File: config.mk
export PLATFORM = asap7
export DESIGN_NAME = tremolo_modulator
export DESIGN_NICKNAME = d
export VERILOG_FILES = /design/src/rtl/tremolo_pkg.sv /design/src/rtl/tremolo_gain_calc.sv /design/src/rtl/tremolo_modulator.sv
export SDC_FILE = /design/constraint.sdc
export NUM_CORES = 1
export LEC_CHECK = 0
export CAP_MARGIN = 10
export CORE_MARGIN = 2.5
export CORE_UTILIZATION = 30
export CORNER = BC
export DETAILED_ROUTE_END_ITERATION = 12
export DONT_BUFFER_PORTS = 1
export PLACE_DENSITY_LB_ADDON = 0.12
export SETUP_SLACK_MARGIN = 2.0
export SLEW_MARGIN = 20
export SYNTH_ARGS = -nofsm -noshare
export SYNTH_HDL_FRONTEND = slang
export SYNTH_SLANG_ARGS = --single-unit
File: constraint.sdc
# times in ps, capacitances in fF
create_clock -name i_clk -period 1910 [get_ports i_clk]
set_clock_uncertainty 10 [all_clocks]
set_input_delay 382 -clock i_clk [delete_from_list [all_inputs] [get_ports i_clk]]
set_output_delay 382 -clock i_clk [all_outputs]
set_load 2 [all_outputs]
File: src/rtl/tremolo_pkg.sv
// Shared types and helpers for the tremolo amplitude-modulation stage.
// Combinational helpers only; no flow control here.
package tremolo_pkg;

    typedef enum logic [1:0] {
        S_IDLE = 2'd0,
        S_GAIN = 2'd1,
        S_MUL  = 2'd2,
        S_OUT  = 2'd3
    } t_trem_state;

    localparam logic [16:0] GAIN_ONE  = 17'd32768;
    localparam int          DEPTH_MAX = 16;

    function automatic logic signed [15:0] sat16(input logic signed [33:0] v);
        logic signed [15:0] r;
        if (v > 34'sd32767) begin
            r = 16'sh7FFF;
        end else if (v < -34'sd32768) begin
            r = 16'sh8000;
        end else begin
            r = v[15:0];
        end
        return r;
    endfunction

endpackage

File: src/rtl/tremolo_gain_calc.sv
// LFO-to-gain mapping: clamp LFO to Q0.15, mix with depth toward unity; purely combinational.
// No state, no flow control; caller registers the result.
module tremolo_gain_calc
    import tremolo_pkg::*;
(
    input  logic signed [15:0] lfo,
    input  logic        [4:0]  depth,
    output logic        [16:0] gain
);

    logic [14:0] lfo_c;
    logic [4:0]  d;
    logic [15:0] inv;
    logic [19:0] mix;

    always_comb begin
        lfo_c = lfo[15] ? 15'd0 : lfo[14:0];
        d     = (depth > 5'(DEPTH_MAX)) ? 5'(DEPTH_MAX) : depth;
        // Distance from unity, scaled by depth/16; max 32768*16 needs 20 bits.
        inv   = 16'd32768 - {1'b0, lfo_c};
        mix   = {4'b0, inv} * {15'b0, d};
        gain  = GAIN_ONE - 17'(mix >> 4);
    end

endmodule

File: src/rtl/tremolo_modulator.sv
// Tremolo: sample * depth-mixed LFO gain, one shared multiplier, result 3 cycles after strobe.
// No backpressure: strobes arriving while busy are dropped and flagged in sticky o_overrun.
module tremolo_modulator
    import tremolo_pkg::*;
#(
    parameter int DATA_W  = 16,
    parameter int DEPTH_W = 5
) (
    input  logic               i_clk,
    input  logic               i_rst_n,
    input  logic               i_valid,
    input  logic [DATA_W-1:0]  i_sample,
    input  logic [DATA_W-1:0]  i_lfo,
    input  logic [DEPTH_W-1:0] i_depth,
    input  logic               i_clr_ovr,
    output logic [DATA_W-1:0]  o_sample,
    output logic               o_valid,
    output logic               o_busy,
    output logic               o_overrun
);

    t_trem_state state_q, state_d;

    logic signed [DATA_W-1:0] sample_q;
    logic signed [DATA_W-1:0] lfo_q;
    logic [DEPTH_W-1:0]       depth_q;
    logic [16:0]              gain_c;
    logic [16:0]              gain_q;
    logic signed [33:0]       sample_x;
    logic signed [33:0]       gain_x;
    logic signed [33:0]       prod;
    logic                     accept;
    logic                     ovr_set;

    assign accept  = i_valid && (state_q == S_IDLE);
    assign ovr_set = i_valid && (state_q != S_IDLE);
    assign o_busy  = (state_q != S_IDLE);

    always_comb begin
        state_d = state_q;
        case (state_q)
            S_IDLE:  if (i_valid) state_d = S_GAIN;
            S_GAIN:  state_d = S_MUL;
            S_MUL:   state_d = S_OUT;
            S_OUT:   state_d = S_IDLE;
            default: state_d = S_IDLE;
        endcase
    end

    always_ff @(posedge i_clk or negedge i_rst_n) begin
        if (!i_rst_n) begin
            state_q <= S_IDLE;
        end else begin
            state_q <= state_d;
        end
    end

    // Strobe-time operands are frozen here; later input changes are ignored.
    always_ff @(posedge i_clk or negedge i_rst_n) begin
        if (!i_rst_n) begin
            sample_q <= '0;
            lfo_q    <= '0;
            depth_q  <= '0;
            gain_q   <= '0;
        end else begin
            if (accept) begin
                sample_q <= i_sample;
                lfo_q    <= i_lfo;
                depth_q  <= (i_depth > DEPTH_W'(DEPTH_MAX)) ? DEPTH_W'(DEPTH_MAX) : i_depth;
            end
            if (state_q == S_GAIN) begin
                gain_q <= gain_c;
            end
        end
    end

    tremolo_gain_calc u_gain_calc (
        .lfo   (16'(lfo_q)),
        .depth (5'(depth_q)),
        .gain  (gain_c)
    );

    // Gain is unsigned Q1.15, so it is zero-extended before the signed multiply.
    assign sample_x = {{(34-DATA_W){sample_q[DATA_W-1]}}, sample_q};
    assign gain_x   = {17'b0, gain_q};
    assign prod     = sample_x * gain_x;

    // Output register loads at the end of S_MUL so o_valid and o_sample land together in S_OUT.
    always_ff @(posedge i_clk or negedge i_rst_n) begin
        if (!i_rst_n) begin
            o_sample <= '0;
            o_valid  <= 1'b0;
        end else begin
            o_valid <= (state_q == S_MUL);
            if (state_q == S_MUL) begin
                o_sample <= DATA_W'(sat16(prod >>> 15));
            end
        end
    end

    always_ff @(posedge i_clk or negedge i_rst_n) begin
        if (!i_rst_n) begin
            o_overrun <= 1'b0;
        end else if (ovr_set) begin
            o_overrun <= 1'b1;
        end else if (i_clr_ovr) begin
            o_overrun <= 1'b0;
        end
    end

endmodule
==> impl_metrics.ini, run 1 <==
[cells_and_area]
multi_input_comb_area_um2 = 159.9
seq_area_um2 = 27.67
nNetsFinal = 2114
fin_cells = 2102
finalInstanceArea_um2 = 218.1
fillCellCount = 3493
synthToLayoutAreaGrowth_pct = 2.676
antenna_cells = 0
drive_gt1_frac = 0.2663

[hold_path]
hold_depth = 2
hold_class = reg2reg

[synthesis]
synth.top_cells.by_count = INVx1 (392), NOR2x1 (244), FAx1 (219), AND2x2 (109), XNOR2x2 (106)
syn_area_per_cell_um2 = 0.1139
synth_top_area_frac = 0.2104
synth_xor_area_frac = 0.1163
synth-main-ff-cell = DFFASRHQNx1
async_reset_ff_frac = 1.000
synth_cell_types = 51
syn-cell-area_um2 = 212.5
ys_seq_area_frac = 0.1302
yosys.area_share.simple = 0.2654
yosys.cell_count.top_type = INVx1
ys_warn_count = 1
synth_compound_area_frac = 0.1350
synth_seq_cells = 73
synth-adder-area-share = 0.2357
yosys.area.top_type = FAx1
ys_top_cells_by_area = FAx1 (21%), DFFASRHQNx1 (13%), NOR2x1 (10%)
synth_comb_area_leader = simple AND/OR/NAND/NOR gates
syn_inst = 1866

[global_routing]
grt_max_degree = 74
grtUsageTotal = 0.06055
grt_pass1_wl_um = 7682
gr-total-overflow = 0
first_global_vias = 13760

[flow_run]
maxCapViolations = 0

[drt]
drtPass1Iterations = 4
wl_m3_um = 2468
final_antenna_net_count = 0
wl_m4_um = 271
vias = 14070
wl_m2_um = 2121
routedWlPerCell_um = 2.354
wirelength_um = 4949
drtIter0Drc = 354
via_per_inst = 6.695
route.detailed.drc = 0

[sta]
drv_slew = 0
finalSetupTns_ps = 0
whs_ps = 39.09
setup_viol = 0
post-route-min-period_ps = 828.0
timing.final.crit_share = 0.4335
tightest_slew_ps = 186.1
hold_viol = 0
max_freq_mhz = 1208
rsz0062_at_grt = false
relSlewSlack = 0.4185

[placement]
postPlaceCellArea_um2 = 215.5
gp_congestion = 0.5552
port_buffers = 0
post-place-cells = 2086
hpwl_um = 4011

[run_status]
status = completed

[worst_setup_path]
startpoint = sample_q[2]
path_class = reg2reg
r2r-end = o_sample[12]
critPathMaxFanout = 22
r2r_start = sample_q[2]
worstPathRequired_ps = 1931
crit_arrival_ps = 849
crit_path_end_kind = flop
worstSetupEndpoint = o_sample[12]
r2r_setup_slack_ps = 1082
cp-start-kind = flop
rr_worst_depth = 19

[floorplanning]
rows = 97
die_h_um = 31.61
core-area_um2 = 695.8
ios = 60
die_area_um2 = 999.3
die_w_um = 31.61
start_util = 0.3053

[clock_tree]
post-cts-setup-buffer-count = 0
htree_num_levels = 3
clkTransAtPathRegs_ps = 15
numCtsBuffers = 9
clk_latency_ps = 47
postCtsResizedCells = 0
cts_root_buf = BUFx8
clkSinkCount = 73
cts_buffer_depth = 2
hold_buffers = 0
tritoncts = done
[critical path, cell delays in order (launching register included)]
cell         delay [ps]
DFFASRHQNx1         103
OR2x2                42
INVx1                12
FAx1                102
XNOR2x2              38
XNOR2x2              25
NOR2x1               11
FAx1                 99
AOI21x1              32
FAx1                 92
OR3x1                40
AO21x1               17
OA31x2               22
AO31x2               16
OA21x2               23
OA21x2               20
OA21x2               17
XOR2x2               25
AO221x2              36
AO22x2               23
[layout by cell type (no fill, tap or decap), drive strengths merged, types with 2 or more instances in the layout]
| cell type | count |
|---|---|
| OAI22 | 3 |
| AO221 | 7 |
| TIEHI | 73 |
| OA22 | 2 |
| FA | 219 |
| OR2 | 78 |
| AOI211 | 3 |
| OAI21 | 17 |
| OR4 | 18 |
| INV | 397 |
| OR3 | 56 |
| AO21 | 97 |
| NAND2 | 55 |
| AO32 | 6 |
| XNOR2 | 107 |
| OA21 | 49 |
| BUF | 16 |
| NOR2 | 244 |
| AND2 | 110 |
| AO211 | 5 |
| AND4 | 8 |
| XOR2 | 47 |
| AND3 | 50 |
| AOI21 | 18 |
| OA211 | 9 |
| DFFASRHQN | 73 |
| AO22 | 24 |
| AO31 | 4 |
| NAND3 | 4 |
| AND5 | 3 |
| MAJ | 41 |
| OA31 | 3 |
| OR5 | 4 |
[kinds of logic after synthesis]
kind of cell / after synthesis
and+or+nand+nor: 631
DFF: 73
other: 2
AOI/OAI and AO/OA: 253
xor gates and xnor gates: 154
adders and majority gates: 260
buffers and inverters: 493
[state kept, by name, indices dropped and copies added, names as in the netlist]
name,count
o_valid,1
o_overrun,1
o_sample,16
sample_q,16
lfo_q,16
gain_q,16
state_q,2
depth_q,5
[final cells by class]
cell class	count	area share
multi-input combinational	1298	0.7329
sequential	73	0.1269
tap	243	0.03248
tie	74	0.01484
timing repair buffer	4	0.001604
clock inverter	4	0.002807
inverter	394	0.07913
clock buffer	12	0.009424
[metal layers]
layer	vias up	part of all wire	global-route usage
M7	-	0	0
M6	0	0	0
M5	0	0.018	0.009133
M4	54	0.055	0.01429
M3	480	0.50	0.1235
M2	8392	0.43	0.1457
M1	5147	-	-
[how the worst min path moves through the flow]
stage	startpoint	to	slack (ps)
after global placement	lfo_q[13]	lfo_q[13]	39
after floorplan	lfo_q[13]	lfo_q[13]	37
after CTS	lfo_q[13]	lfo_q[13]	39
after global routing	lfo_q[13]	lfo_q[13]	41
final	lfo_q[13]	lfo_q[13]	39
after detailed placement	lfo_q[13]	lfo_q[13]	39
[metrics by stage]
stage            util  worst slack (ps)
3_3_place_gp   0.3097              1083
4_1_cts        0.3135              1076
5_1_grt        0.3135              1050
2_1_floorplan       -              1186
3_5_place_dp   0.3097              1079
6_report       0.3135              1082
Power of run 1 is left out: the tool's default activity adds up to more than one toggle a clock period on the data nets, which glitch-free logic cannot reach.
==> inputs of run 2 (changes only) <==
Clock period 1910 ps to 790 ps, I/O delays scaled along.
==> run 2 against run 1 <==
Against the previous run: critical path depth rose by 8; sequential share of layout area fell by 0.22 points; first-iteration DRC count fell by 12%; non-clock buffer count rose by 40.
==> impl_metrics.ini, run 2 (synthesized netlist as in run 1, its figures left out) <==
[run_status]
status = completed

[sta]
rsz0062_at_grt = false
relSlewSlack = 0.4744
drv_slew = 0
fin_ws_ps = 36.49
setup_viol = 0
timing.final.crit_share = 0.9538
hold_viol = 0
tightest_slew_ps = 168.2
max_freq_mhz = 1327
post-route-min-period_ps = 753.5
finalSetupTns_ps = 0

[worst_setup_path]
crit_arrival_ps = 774
crit_path_max_incr_delay_ps = 80
critPathSlowestCell = FAx1
path_common_cell = MAJx2
crit_path_end_kind = flop
cp-start-kind = flop
path_delay_family = adder cells
critPathMaxFanout = 10
worstPathRequired_ps = 811
critPathBufInv = 4
path_class = reg2reg

[floorplanning]
die_h_um = 31.61
die_w_um = 31.61
ios = 60
core-area_um2 = 695.8
start_util = 0.3053
rows = 97
die_area_um2 = 999.3

[global_routing]
grt_pass1_wl_um = 7586
first_global_vias = 13620
grt_max_degree = 74
gr-total-overflow = 0
grtUsageTotal = 0.05913

[drt]
routedWlPerCell_um = 2.264
via_per_inst = 6.611
route.detailed.drc = 0
vias = 14160
drtIter0Drc = 313
final_antenna_net_count = 0
wirelength_um = 4850
drtPass1Iterations = 4

[placement]
port_buffers = 0
hpwl_um = 4067
gp_congestion = 0.5530
post-place-cells = 2126
place_ws_ps = 40.21

[cells_and_area]
fin_cells = 2142
synthToLayoutAreaGrowth_pct = 4.461
mostFrequentLayoutCells = INVx1 (392), NOR2x1 (244), FAx1 (219), AND2x2 (109), XNOR2x2 (106)
final_core_util = 0.3190
nNetsFinal = 2154
drive_gt1_frac = 0.2817
antenna_cells = 0
final_common_cell = INVx1

[clock_tree]
clk_latency_ps = 45
clkSinkCount = 73
numCtsBuffers = 9
cts_root_buf = BUFx8
htree_num_levels = 3
cts_buffer_depth = 2
postCtsResizedCells = 0
hold_buffers = 0
clkTransAtPathRegs_ps = 16
post-cts-setup-buffer-count = 0
tritoncts = done

[hold_path]
hold_class = reg2reg

[flow_run]
maxCapViolations = 0
## run 2: changes by cell type in the layout (fill, tap and decap cells not counted), sizes merged
cell	change
INV	+1
BUF	+39
## run 2: final cells by class
| cell class | count | area, um^2 |
|---|---|---|
| fill | 3475 | 473.9 |
| multi-input combinational | 1298 | 159.9 |
| tap | 243 | 7.086 |
| clock inverter | 5 | 0.7436 |
| timing repair buffer | 44 | 4.024 |
| tie | 74 | 3.237 |
| clock buffer | 11 | 2.041 |
| sequential | 73 | 27.67 |
| inverter | 394 | 17.26 |
## run 2: per-stage QoR
stage	cell area, um^2	hold WS, ps
floorplan	215.6	37.00
global placement	219.2	38.63
detailed placement	219.2	38.98
CTS	221.9	39.21
global route	221.9	40.48
finish	221.9	39.22
## run 2: tightest hold or removal path, cell delays in order (launching register included)
cell and delay, ps:
DFFASRHQNx1 39, INVx1 8, AO21x1 16
## run 2: path summary, 6_finish.rpt
check                      startpoint          end  slack (ps)  depth (start not counted)
setup / recovery             lfo_q[1]   gain_q[14]          36                         27
hold / removal              lfo_q[13]    lfo_q[13]          39                          2
setup reg to reg             lfo_q[1]   gain_q[14]          36                         27
hold reg to reg             lfo_q[13]    lfo_q[13]          39                          2
max in group asynchronous     i_rst_n  sample_q[6]         640                          0
min in group asynchronous     i_rst_n   state_q[1]          86                          0
## run 2: routing by layer
metal / wire [um] / share of wire / up-vias / track usage
M7: 0 / 0 / - / 0
M6: 0 / 0 / 0 / 0
M5: 57 / 0.012 / 0 / 0.006810
M4: 251 / 0.052 / 42 / 0.01387
M3: 2456 / 0.51 / 445 / 0.1226
M2: 2085 / 0.43 / 8446 / 0.1420
M1: - / - / 5228 / -
Power of run 2 is left out for the same reason.
==> inputs of run 3 (changes only) <==
Clock period 790 ps to 875 ps, I/O delays scaled along.
==> run 3 against run 2 <==
Against the previous run: cell area is 0.88% lower; worst setup slack better by 51 ps; worst hold slack better by 0.27 ps; largest cell class unchanged; sequential share of layout area is 0.11 points higher; count of clock-buffer cells in the layout stayed put; utilization is 0.28 points lower; non-clock buffer count is 17 lower; fmax is 4.4% lower; via count is 0.20% higher; critical path type unchanged; first-iteration DRC count is 9.6% higher.
==> impl_metrics.ini, run 3 (synthesized netlist as in run 1, its figures left out) <==
[run_status]
status = completed

[global_routing]
first_global_vias = 13990
grt_pass1_wl_um = 7758
gr-total-overflow = 0
grt_max_degree = 74
grtUsageTotal = 0.06083

[cells_and_area]
synthToLayoutAreaGrowth_pct = 3.541
final_core_util = 0.3162
drive_gt1_frac = 0.2752
final_common_cell = INVx1
mostFrequentLayoutCells = INVx1 (392), NOR2x1 (244), FAx1 (219), AND2x2 (109), XNOR2x2 (106)
antenna_cells = 0
nNetsFinal = 2137

[sta]
setup_viol = 0
post-route-min-period_ps = 788.0
hold_viol = 0
rsz0062_at_grt = false
relSlewSlack = 0.3777
whs_ps = 39.49
drv_slew = 0
max_freq_mhz = 1269
finalSetupTns_ps = 0
tightest_slew_ps = 199.1
timing.final.crit_share = 0.9005

[worst_setup_path]
cp-start-kind = flop
crit_path_max_incr_delay_ps = 102
crit_path_end_kind = flop
crit_chain = OR2x2 -> FAx1 -> FAx1 -> FAx1 -> FAx1 -> INVx1 -> FAx1 -> INVx1 -> FAx1 -> OR2x2 -> MAJx2 -> AND3x1 -> OAI21x1 -> AOI21x1 -> AO21x1 -> AO31x2 -> OA21x2 -> OA21x2 -> OA21x2 -> XOR2x2 -> AO221x2 -> AO22x2
crit_arrival_ps = 808
critPathBufInv = 2
critPathSlowestCell = DFFASRHQNx1
worstPathRequired_ps = 895
startpoint = gain_q[8]
path_common_cell = FAx1
path_class = reg2reg
r2r_start = gain_q[8]
r2r_setup_slack_ps = 87
critPathMaxFanout = 18
path_delay_family = adder cells

[drt]
wl_m4_um = 265
via_per_inst = 6.678
route.detailed.drc = 0
drtPass1Iterations = 4
highest-signal-layer = M5
vias = 14190
wl_m2_um = 2073
wirelength_um = 4937
wl_m3_um = 2513
drtIter0Drc = 343
routedWlPerCell_um = 2.323
final_antenna_net_count = 0

[floorplanning]
start_util = 0.3053
die_h_um = 31.61
ios = 60
core-area_um2 = 695.8
die_w_um = 31.61
rows = 97
die_area_um2 = 999.3

[hold_path]
holdCritStartpoint = lfo_q[13]
hold_class = reg2reg

[clock_tree]
clkSinkCount = 73
cts_root_buf = BUFx8
htree_num_levels = 3
tritoncts = done
numCtsBuffers = 9
postCtsResizedCells = 0
clk_latency_ps = 45
hold_buffers = 0
post-cts-setup-buffer-count = 0
clkTransAtPathRegs_ps = 16
cts_buffer_depth = 2

[flow_run]
maxCapViolations = 0

[placement]
gp_congestion = 0.5478
port_buffers = 0
hpwl_um = 4099
-- run 3: changes by cell type in the layout (fill, tap and decap cells not counted), sizes merged --
cell / previous run / this run
BUF: 55 / 38
-- run 3: final timing paths --
path                                 to  cells past startpoint
min reg2reg                   lfo_q[13]                      2
max reg2reg                 o_sample[8]                     22
min                           lfo_q[13]                      2
max in group asynchronous  sample_q[10]                      0
min in group asynchronous       o_valid                      0
max                         o_sample[8]                     22
-- run 3: worst reg2reg max path, stage by stage (launching register included) --
cell and delay, ps:
DFFASRHQNx1 102, OR2x2 46, FAx1 46, FAx1 51, FAx1 62, FAx1 55
INVx1 21, FAx1 32, INVx1 15, FAx1 51, OR2x2 26, MAJx2 21
AND3x1 23, OAI21x1 14, AOI21x1 12, AO21x1 16, AO31x2 22, OA21x2 24
OA21x2 20, OA21x2 16, XOR2x2 25, AO221x2 36, AO22x2 29
-- run 3: stage by stage --
stage / cell area, um^2 / setup slack (ps) / std cells
floorplan: 215.6 / 150.7 / 1938
global placement: 217.5 / 95.45 / 2109
detailed placement: 217.5 / 95.44 / 2109
CTS: 220.0 / 93.70 / 2125
global route: 220.0 / 60.07 / 2125
finish: 220.0 / 87.04 / 2125
-- run 3: final cells by class --
cell class | instances | area, um^2
clock buffers | 11 | 1.823
clock inverters | 5 | 0.6707
fillers | 3546 | 475.8
inverters | 394 | 17.26
multi-input cells | 1298 | 159.9
flip-flops and latches | 73 | 27.67
well taps | 243 | 7.086
tie cells | 74 | 3.237
repair buffers | 27 | 2.362
-- run 3: routing by layer --
layer | vias to the layer above | GRT usage
M1 | 5194 | -
M2 | 8501 | 0.1428
M3 | 450 | 0.1266
M4 | 45 | 0.01494
M5 | 0 | 0.009251
M6 | 0 | 0
M7 | - | 0
Power of run 3 is left out for the same reason.
